File: config.mk
export PLATFORM = asap7
export DESIGN_NAME = divmod_seq
export DESIGN_NICKNAME = d
export VERILOG_FILES = /design/src/rtl/divmod_seq.sv
export SDC_FILE = /design/constraint.sdc
export NUM_CORES = 1
export LEC_CHECK = 0
export ABC_CLOCK_PERIOD_IN_PS = 822
export BUFFER_PORTS_ARGS = -buffer_cell BUFx3_ASAP7_75t_R
export CAP_MARGIN = 10
export CORE_MARGIN = 1.5
export CORE_UTILIZATION = 38
export CORNER = WC
export DETAILED_ROUTE_END_ITERATION = 10
export HOLD_SLACK_MARGIN = 8.0
export SLEW_MARGIN = 5
export SYNTH_ARGS = -nofsm -noshare
export SYNTH_HDL_FRONTEND = slang
export SYNTH_SLANG_ARGS = --single-unit
File: constraint.sdc
# times in ps, capacitances in fF
create_clock -name clk -period 822 [get_ports clk]
set_clock_uncertainty 20 [all_clocks]
set_input_delay 82.2 -clock clk [delete_from_list [all_inputs] [get_ports clk]]
set_output_delay 82.2 -clock clk [all_outputs]
set_load 2 [all_outputs]
File: src/rtl/divmod_seq.sv
// Sequential restoring divider: one quotient bit per clock.
// Signed mode divides magnitudes, then fixes signs in one extra cycle.
module divmod_seq #(
  parameter int WIDTH = 32
) (
  input  logic             clk,
  input  logic             reset,
  input  logic             start,
  input  logic             op,
  input  logic             is_signed,
  input  logic [WIDTH-1:0] a,
  input  logic [WIDTH-1:0] b,
  output logic [WIDTH-1:0] result,
  output logic [WIDTH-1:0] quotient,
  output logic [WIDTH-1:0] remainder,
  output logic             busy,
  output logic             done,
  output logic             div_by_zero
);

  localparam int CW = $clog2(WIDTH + 1);

  typedef enum logic [1:0] {
    IDLE,
    CALC,
    FIX,
    DONE
  } state_t;

  state_t state, state_nx;

  logic [CW-1:0]    cnt;
  logic [WIDTH-1:0] rem, dvd, dvs;
  logic             op_q, sgn_q, qneg_q, aneg_q;
  logic             busy_nx, done_nx;
  logic             a_neg, b_neg, b_zero;
  logic [WIDTH-1:0] a_mag, b_mag;
  logic [WIDTH:0]   shifted, diff;
  logic             fits;
  logic [WIDTH-1:0] q_fix, r_fix;

  always_comb begin
    a_neg   = is_signed & a[WIDTH-1];
    b_neg   = is_signed & b[WIDTH-1];
    a_mag   = a_neg ? -a : a;
    b_mag   = b_neg ? -b : b;
    b_zero  = (b == '0);
    shifted = {rem, dvd[WIDTH-1]};
    diff    = shifted - {1'b0, dvs};
    // rem < dvs keeps diff within WIDTH bits when it fits
    fits    = ~diff[WIDTH];
    q_fix   = (sgn_q && qneg_q) ? -dvd : dvd;
    r_fix   = (sgn_q && aneg_q) ? -rem : rem;
  end

  always_ff @(posedge clk or negedge reset) begin
    if (!reset) state <= IDLE;
    else        state <= state_nx;
  end

  always_comb begin
    state_nx = state;
    unique case (state)
      IDLE: if (start) state_nx = b_zero ? DONE : CALC;
      CALC: if (cnt == CW'(1)) state_nx = FIX;
      FIX:  state_nx = DONE;
      DONE: state_nx = IDLE;
      default: state_nx = IDLE;
    endcase
  end

  always_comb begin
    busy_nx = (state_nx == CALC) || (state_nx == FIX);
    done_nx = (state_nx == DONE);
  end

  always_ff @(posedge clk or negedge reset) begin
    if (!reset) begin
      busy <= 1'b0;
      done <= 1'b0;
    end else begin
      busy <= busy_nx;
      done <= done_nx;
    end
  end

  always_ff @(posedge clk or negedge reset) begin
    if (!reset) begin
      cnt         <= '0;
      rem         <= '0;
      dvd         <= '0;
      dvs         <= '0;
      op_q        <= 1'b0;
      sgn_q       <= 1'b0;
      qneg_q      <= 1'b0;
      aneg_q      <= 1'b0;
      result      <= '0;
      quotient    <= '0;
      remainder   <= '0;
      div_by_zero <= 1'b0;
    end else begin
      unique case (state)
        IDLE: begin
          if (start) begin
            op_q <= op;
            if (b_zero) begin
              quotient    <= '1;
              remainder   <= a;
              result      <= op ? '1 : a;
              div_by_zero <= 1'b1;
            end else begin
              sgn_q  <= is_signed;
              aneg_q <= a_neg;
              qneg_q <= a_neg ^ b_neg;
              dvd    <= a_mag;
              dvs    <= b_mag;
              rem    <= '0;
              cnt    <= CW'(WIDTH);
            end
          end
        end
        CALC: begin
          rem <= fits ? diff[WIDTH-1:0] : shifted[WIDTH-1:0];
          dvd <= {dvd[WIDTH-2:0], fits};
          cnt <= cnt - CW'(1);
        end
        FIX: begin
          quotient    <= q_fix;
          remainder   <= r_fix;
          result      <= op_q ? q_fix : r_fix;
          div_by_zero <= 1'b0;
        end
        DONE: ;
        default: ;
      endcase
    end
  end

endmodule

# After elaboration in Yosys (flattened, before gate mapping)
# Cells that the tools add are included.
[op_classes]
n_addsub = 6
eq_ne = 10
n_mux = 32
bitwise_logic = 5
n_reduce_logical = 11
[op_table]
columns = ["cell", "n"]
rows = [
  ["$mux W32", 17],
  ["$pmux W32 S2", 5],
  ["$neg A32 Y32", 4],
  ["$sub A33 B32 Y33", 1],
  ["$logic_not A32 Y1", 1],
  ["$mux W6", 2],
  ["$pmux W6 S2", 1],
  ["$reduce_and A3 Y1", 3],
  ["$eq A2 B2 Y1 const B", 4],
  ["$pmux W2 S4", 1],
  ["$eq A6 B1 Y1 const B", 1],
  ["$mux W2", 3],
  ["$ne A2 B2 Y1 const B", 3],
  ["$sub A6 B1 Y6 const B", 1],
  ["$eq A2 B1 Y1 const B", 2],
  ["$reduce_bool A2 Y1", 2],
  ["$and A1 B1 Y1", 2],
  ["$logic_and A1 B1 Y1", 2],
  ["$logic_not A2 Y1", 1],
  ["$mux W1", 2],
  ["$not A1 Y1", 2],
  ["$pmux W1 S2", 1],
  ["$reduce_and A2 Y1", 1],
  ["$logic_or A1 B1 Y1", 1],
  ["$xor A1 B1 Y1", 1],
]
[word_totals]
register_bits = 207
out_inout_bits = 99
elab_cells = 79

# Longest topological paths before layout
# Gate-level depths: netlist of the first run.
[logic_depth]
ltp_word = 6
mapped_depth = 15
mapped_depth_nobuf = 12

# Least setup slack after synthesis of the first run
# Ideal clock, no wire load.
[synth_path]
path_type = "register to register"
from = "register rem[0]"
to = "register rem[12]"
setup_time_ps = 33.3
arrival_ps = 719.1
t_required_ps = 768.7
path_slack_ps = 49.7
path_stages_with_launch = 16
n_path_buf = 4
period_less_slack_ps = 772.3
cell_sequence = "DFFASRHQNx1 -> BUFx2 -> INVx1 -> FAx1 -> INVx1 -> MAJx2 -> MAJx2 -> AO21x1 -> AO211x2 -> AO211x2 -> XNOR2x2 -> BUFx2 -> BUFx2 -> OAI21x1 -> AO32x1 -> BUFx2"
[synth_between]
elab_chain_cells = 3
[synth_lines]
columns = ["element", "line", "source"]
rows = [
  ["start: declaration", "33", "logic [WIDTH-1:0] rem, dvd, dvs;"],
  ["start signal: assignment", "123", "rem <= fits ? diff[WIDTH-1:0] : shifted[WIDTH-1:0];"],
  ["$sub A33 B32 Y33", "49", "diff = shifted - {1'b0, dvs};"],
  ["$mux W32", "123", ""],
  ["$pmux W32 S2", "102", "unique case (state)"],
]
# No other way between the ends.
# A chain may end at the register's enable or synchronous reset.

# Final worst setup path of the first run
[layout_path]
from = "register dvs[0]"
to = "register rem[25]"
[layout_between]
elab_chain_cells = 3
[layout_lines]
columns = ["element", "line", "source"]
rows = [
  ["start: declaration", "33", ""],
  ["start signal: assignment", "116", "dvs <= b_mag;"],
  ["$sub A33 B32 Y33", "49", ""],
  ["$mux W32", "123", ""],
  ["$pmux W32 S2", "102", ""],
]
# No other way between the ends.

==> summary.md, run 1 <==
| Metric | Value |
|---|---|
| H-tree depth | 1 |
| Detailed-route via count | 17400 |
| CP Launch Type | register |
| Die height | 27.5 µm |
| Number of I/O pins | 168 |
| Initial Util | 38.4% |
| Fmax | 1.27 GHz |
| Total track usage | 8.81% |
| # rows | 90 |
| Vias in the first global route | 15300 |
| Residual DRC count | 0 |
| Crit path cell chain | INVx1 > NAND2x1 > FAx1 > INVx1 > MAJx2 > MAJx2 > AO21x1 > AO211x2 > AO211x2 > XNOR2x2 > BUFx2 > OR4x1 > AO32x1 |
| Crit end category | register |
| # nets final | 2120 |
| Grt ovf | 0 |
| Share of cells above drive strength 1 | 40.4% |
| Final hold vios | 0 |
| Routed Antenna Nets | 0 |
| CP Max Fanout | 10 |
| Largest delay share family, worst path | compound AO/OA/AOI/OAI gates |
| Crit path buffers/inverters | 3 |
| Initial DRC count | 377 |
| VDD IR-drop max | 2.30 mV |
| Simple-Gate Fraction of Synth Area | 18.7% |
| Final Wtd Congestion | 0.583 |
| CTS Buf Count | 15 |
| Filler cells | 3005 |
| Distinct cells, synth | 42 |
| Unrepaired setup endpoints after global routing | false |
| Final Worst Setup Slack | 36.1 ps |
| DR WL/cell | 2.57 µm |
| Ys async rst share | 100% |
| Adder-cell share of the synthesized area | 0.778% |
| Crit path kind | register to register |
| Ys flop type | DFFASRHQNx1 |
| Clock-pin transition on the worst setup and hold timing paths | 22 ps |
| Synth Instances | 1719 |
| Final setup fails | 0 |
| # clock sinks | 207 |
| Multi-input gate area | 132 µm² |
| Synth warn | 1 |
| Number of port buffers | 167 |
| Pre-CTS setup slack | 5.39 ps |
| P&R area growth vs syn | 13.6% |
| Period utilisation layout | 95.6% |
| Worst slew margin | 19.7% |
| Hold WC Path Type | primary input to register |
| Clock Latency Late Sink | 119 ps |
| Final core utilization | 43.6% |
| CP required | 904 ps |
| Vias per Instance | 7.77 |
| Setup TNS | 0 ps |
| Main combinational cell family by area after synthesis | compound AO/OA/AOI/OAI gates |
| Reg-to-reg setup timing slack | 36 ps |
| Final worst hold slack | 14.0 ps |
| Pleak | 2830 nW |
| Core area | 596 µm² |
| Mean Syn Cell Area | 0.133 µm² |
| First-pass GRT wire length | 8700 µm |
| Slew Viols, Final | 0 |
| Slew @ Worst Pin | 257 ps |
| Maximum clock path buffer count | 3 |
| Worst Path Arrival | 868 ps |
| Crit path largest cell delay | 98 ps |
| CTS Root Cell | BUFx8 |
| Ant. Diodes | 0 |
| XOR/XNOR Fraction of Synth Area | 12.3% |
| Fraction of the yosys area taken by sequential cells | 34.3% |
| Power per cell area | 7320 nW/µm² |
| Die area | 758 µm² |
| Routed wire length | 5760 µm |
| Slowest CP cell | DFFASRHQNx1 |
| Largest net degree at the start of global routing | 64 |
| Drt pass-1 iters | 4 |
| Overall Power | 1.90 mW |
| Max Cap Violations | 0 |
| Status | finished clean |
| CTS tree | built |
| Min cycle time layout | 786 ps |
| Storage cell area | 78.5 µm² |
| Yosys reg bits | 207 |
| Complex-gate fraction of the synthesized area | 25.9% |
| Die width | 27.5 µm |
| Synth Cell Area | 229 µm² |
| Hpwl dp | 4400 µm |
==> final timing paths <==
path / from / to / cells after the start
setup / recovery: dvs[0]$_DFFE_PN0P_ / rem[25]$_DFFE_PN0P_ / 13
min in group asynchronous: reset / result[7]$_DFFE_PN0P_ / 3
max in group asynchronous: reset / rem[25]$_DFFE_PN0P_ / 3
hold reg to reg: quotient[31]$_DFFE_PN0P_ / quotient[31]$_DFFE_PN0P_ / 1
setup reg to reg: dvs[0]$_DFFE_PN0P_ / rem[25]$_DFFE_PN0P_ / 13
hold / removal: a[16] / result[16]$_DFFE_PN0P_ / 4
==> cell type report <==
| class | count | share of cell area [%] |
|---|---|---|
| Clock buffer | 19 | 1.92 |
| Clock inverter | 6 | 0.415 |
| Inverter | 188 | 3.31 |
| Multi-Input combinational cell | 1193 | 50.7 |
| Sequential cell | 207 | 30.2 |
| Tap cell | 180 | 2.02 |
| Tie cell | 207 | 3.48 |
| Timing Repair Buffer | 238 | 7.91 |
==> sequential cells by signal, indices dropped and copies added (netlist names) <==
signal	flops
sgn_q	1
cnt	6
div_by_zero	1
quotient	32
remainder	32
qneg_q	1
done	1
rem	32
dvd	32
state	2
op_q	1
aneg_q	1
result	32
dvs	32
busy	1
==> synthesized netlist by cell type, drive strengths merged (17+ instances only) <==
cell	instances	share of area (%)
INV	188	3.8
AOI22	29	1.8
AND4	22	0.98
AND2	143	5.5
AOI21	20	1.0
OR2	29	1.1
OA21	98	4.4
NOR2	45	1.7
OAI21	30	1.5
NAND2	65	2.5
AND3	56	2.1
AO32	35	1.8
XOR2	31	2.2
OA222	26	2.0
AO221	17	1.1
OR4	21	0.94
XNOR2	144	10
BUF	130	4.3
AO21	196	7.5
DFFASRHQN	207	34
OR3	75	2.9
OA211	48	2.4
==> cells in the final DEF (no fill, tap or decap), drive strengths merged, types with 2 or more instances in the layout <==
cell	Yosys	routed
OA22	7	7
NOR2	45	45
AO22	8	8
AOI22	29	29
AO21	196	196
MAJ	12	12
DFFASRHQN	207	207
AO211	2	2
AND5	9	9
OAI22	8	8
AND4	22	22
OA21	98	98
NOR3	3	3
CKINVDC	0	2
AND3	56	56
XOR2	31	31
OR4	21	21
OAI21	30	30
XNOR2	144	144
OA211	48	48
AO221	17	17
OR2	29	29
INV	188	192
OR5	4	4
AOI211	2	2
AO31	4	4
OR3	75	75
BUF	130	257
NAND2	65	65
TIEHI	1	207
AOI21	20	20
AND2	143	143
OA222	26	26
AO32	35	35
==> tightest hold or removal path, cell delays in order <==
cell,delay (ps)
BUFx2,24
BUFx3,32
OAI21x1,21
OAI22x1,14
==> per-stage QoR <==
| stage | cell area, µm² | cells |
|---|---|---|
| 3_3_place_gp | 252 | 2185 |
| 2_1_floorplan | 238 | 1925 |
| 4_1_cts | 260 | 2238 |
| 5_1_grt | 260 | 2238 |
| 6_report | 260 | 2238 |
| 3_5_place_dp | 252 | 2185 |
==> where the power goes <==
group	switching, mW	internal [mW]	total (mW)
Clock	0.0918	0.103	0.195
Combinational	0.564	0.645	1.21
Sequential	0.115	0.381	0.496
Total	0.771	1.13	1.90
==> logic make-up (layout without fill, tap and decap cells) <==
| kind of cell | count (synthesis) | after routing |
|---|---|---|
| AO/OA/AOI/OAI | 532 | 532 |
| XOR/XNOR | 175 | 175 |
| adder cells (fa/ha/maj) | 13 | 13 |
| buffers and inverters | 318 | 451 |
| flip-flops | 207 | 207 |
| other | 1 | 207 |
| AND/OR/NAND/NOR | 473 | 473 |
==> timing repair <==
action,in CTS,in global routing
hold endpoints to repair,78,0
hold buffers,28,0
setup buffers,0,0
==> metal layers <==
metal | global-route usage [%] | routed length [µm] | up-vias
M7 | 0 | 0 | -
M6 | 0 | 0 | 0
M5 | 1.34 | 131 | 0
M4 | 1.92 | 590 | 124
M3 | 17.5 | 2710 | 1043
M2 | 22.1 | 2330 | 9819
M1 | - | - | 6395
No activity file was read; power rests on OpenSTA's default activity.
==> inputs of run 2 (changes only) <==
- ABC_CLOCK_PERIOD_IN_PS: 822 -> 958
- CELL_PAD_IN_SITES_DETAIL_PLACEMENT: unset -> 1
- CELL_PAD_IN_SITES_GLOBAL_PLACEMENT: unset -> 2
- CORE_UTILIZATION: 38 -> 44
- PLACE_DENSITY_LB_ADDON: unset -> 0.1
- clock period: 822 -> 958 ps (I/O delays scaled with it)
==> run 2 against run 1 <==
Critical path depth is 1 lower; sequential power is 13% lower; first-iteration DRC count is 9.3% lower; via count is 1.9% lower; combinational power is 15% lower; clock power is 17% lower; largest power group unchanged.
==> summary.md, run 2 (same netlist as run 1, synthesis figures left out) <==
| Metric | Value |
|---|---|
| DR WL/cell | 2.67 µm (+3.8%) |
| CP Max Fanout | 39 (+29) |
| Routed wire length | 5840 µm (+1.4%) |
| CTS Root Cell | BUFx8 |
| Unrepaired setup endpoints after global routing | false |
| Final hold vios | 0 (unchanged) |
| CTS tree | built |
| Die height | 25.8 µm (-6.3%) |
| Residual DRC count | 0 (unchanged) |
| Crit path kind | primary input to register |
| Crit end category | register |
| Worst slew margin | 18.6% (-1.1 points) |
| M3 routed WL | 2920 µm (+8.0%) |
| Die width | 25.8 µm (-6.3%) |
| Slew @ Worst Pin | 261 ps (+3.65 ps) |
| Power per cell area | 6320 nW/µm² (-14%) |
| CP required | 1043 ps (+139 ps) |
| First-pass GRT wire length | 8910 µm (+2.4%) |
| Final setup fails | 0 (unchanged) |
| Detailed-route via count | 17000 (-1.9%) |
| # clock sinks | 207 (unchanged) |
| Min cycle time layout | 814 ps |
| Clock Latency Late Sink | 123 ps (+3 ps) |
| Slew Viols, Final | 0 (unchanged) |
| GRT M4 Usage | 1.56% (-0.36 points) |
| Max Cap Violations | 0 (unchanged) |
| Initial DRC count | 342 (-9.3%) |
| Maximum clock path buffer count | 3 (unchanged) |
| Worst r2r path cells | 12 (-1) |
| Most frequent cells in the layout | DFFASRHQNx1 (207), TIEHIx1 (207), AO21x1 (196) |
| Worst Path Arrival | 899 ps (+32 ps) |
| Ant. Diodes | 0 (unchanged) |
| M2 usage | 24.5% (+2.4 points) |
| Status | finished clean |
| H-tree depth | 1 (unchanged) |
| GR M3 Demand/Resource | 21.8% (+4.3 points) |
| # Post-CTS Setup Buffers | 0 (unchanged) |
| Hold WC Path Type | primary input to register |
| Largest net degree at the start of global routing | 72 (+13%) |
| WL M2 | 2370 µm (+1.6%) |
| Cell Count, Final, Fillers Out | 2187 (-2.3%) |
| Vias in the first global route | 15900 (+4.0%) |
| Drt pass-1 iters | 5 (+1) |
| # rows | 83 (-7.8%) |
| Initial Util | 44.9% (+6.5 points) |
| Grt ovf | 0 (unchanged) |
| Fmax | 1.23 GHz |
| CP Launch Type | primary input |
| Routed Antenna Nets | 0 (unchanged) |
| M4 WL | 403 µm (-32%) |
| Slowest CP cell | OR5x1 |
| Total track usage | 10.3% (+1.5 points) |
| Core area | 509 µm² (-14%) |
| Placed instance count | 2151 (-1.6%) |
| Filler cells | 3475 (+16%) |
| Hold Path Stages | 4 (unchanged) |
| Top Usage Layer GRT | M2 |
| Period utilisation layout | 85.0% |
| Clock-pin transition on the worst setup and hold timing paths | 20 ps (-2 ps) |
| Pleak | 2790 nW (-1.3%) |
| Setup TNS | 0 ps (unchanged) |
| Share of cells above drive strength 1 | 39.3% (-1.1 points) |
| P&R area growth vs syn | 12.1% |
| CTS Buf Count | 15 (unchanged) |
| Hpwl dp | 4530 µm (+3.0%) |
| Crit path cell chain | BUFx2 > BUFx3 > OR4x1 > OR3x1 > OR4x1 > OR5x1 > OR4x1 > OA21x2 > BUFx6f > BUFx24 > BUFx2 > AO21x1 |
| Final Wtd Congestion | 0.597 (+2.4%) |
| VDD IR-drop max | 2.46 mV (+6.9%) |
| Die area | 666 µm² (-12%) |
| Number of port buffers | 167 (unchanged) |
| # nets final | 2085 (-1.7%) |
| Crit path largest cell delay | 95 ps (-3 ps) |
| Vias per Instance | 7.79 (+0.35%) |
| Most used cell along the critical path | OR4x1 |
| Number of I/O pins | 168 (unchanged) |
[run 2: what timing repair did]
item                                   CTS  global route
endpoints found under the hold margin   84             1
resized for setup                        0             0
hold buffers                            11             1
[run 2: layout make-up]
class                   count  area (µm²)  share of cell area [%]
clock buffers              21        5.15                    2.01
clock inverters             2       0.219                  0.0853
inverters                 188        8.60                    3.35
multi-input cells        1193         132                    51.4
flip-flops and latches    207        78.5                    30.6
well taps                 166        4.84                    1.89
tie cells                 207        9.05                    3.53
repair buffers            203        18.3                    7.13
[run 2: layer usage]
layer / share of wire [%] / up-vias
M7: 0 / -
M6: 0 / 0
M5: 2.5 / 0
M4: 6.9 / 127
M3: 50 / 758
M2: 41 / 9836
M1: - / 6323
[run 2: power breakdown]
part	internal [mW]	switching, mW	total [mW]	leakage (nW)
sequential	0.327	0.105	0.433	541
clock	0.0876	0.0730	0.161	112
combinational	0.549	0.478	1.03	2140
total	0.963	0.656	1.62	2790
[run 2: per-stage QoR]
step                hold WS (ps)  setup WS [ps]  utilization [%]  power [mW]  instance area, µm²
finish                      16.3            144             50.3        1.62                 256
global route                12.7            132             50.3        1.69                 256
CTS                         8.00            155             50.2        1.62                 256
detailed placement          63.3           70.9             49.0        1.46                 250
global placement            61.8           83.6             49.0        1.45                 250
floorplan                   47.6            186                -        1.33                 238
[run 2: worst paths after layout]
kind | endpoint | start | slack (ps)
max | remainder[4]$_DFFE_PN0P_ | b[1] | 144
min | dvs[1]$_DFFE_PN0P_ | b[0] | 16
max reg2reg | rem[10]$_DFFE_PN0P_ | dvd[31]$_DFFE_PN0P_ | 154
min reg2reg | cnt[3]$_DFFE_PN0P_ | cnt[3]$_DFFE_PN0P_ | 63
max in group asynchronous | remainder[29]$_DFFE_PN0P_ | reset | 712
min in group asynchronous | remainder[1]$_DFFE_PN0P_ | reset | 19
[run 2: worst max-delay path, delay by kind of cell]
kind	cells	cell delay [ps]
compound gates	2	103
simple gates	5	403
buf+inv	5	250
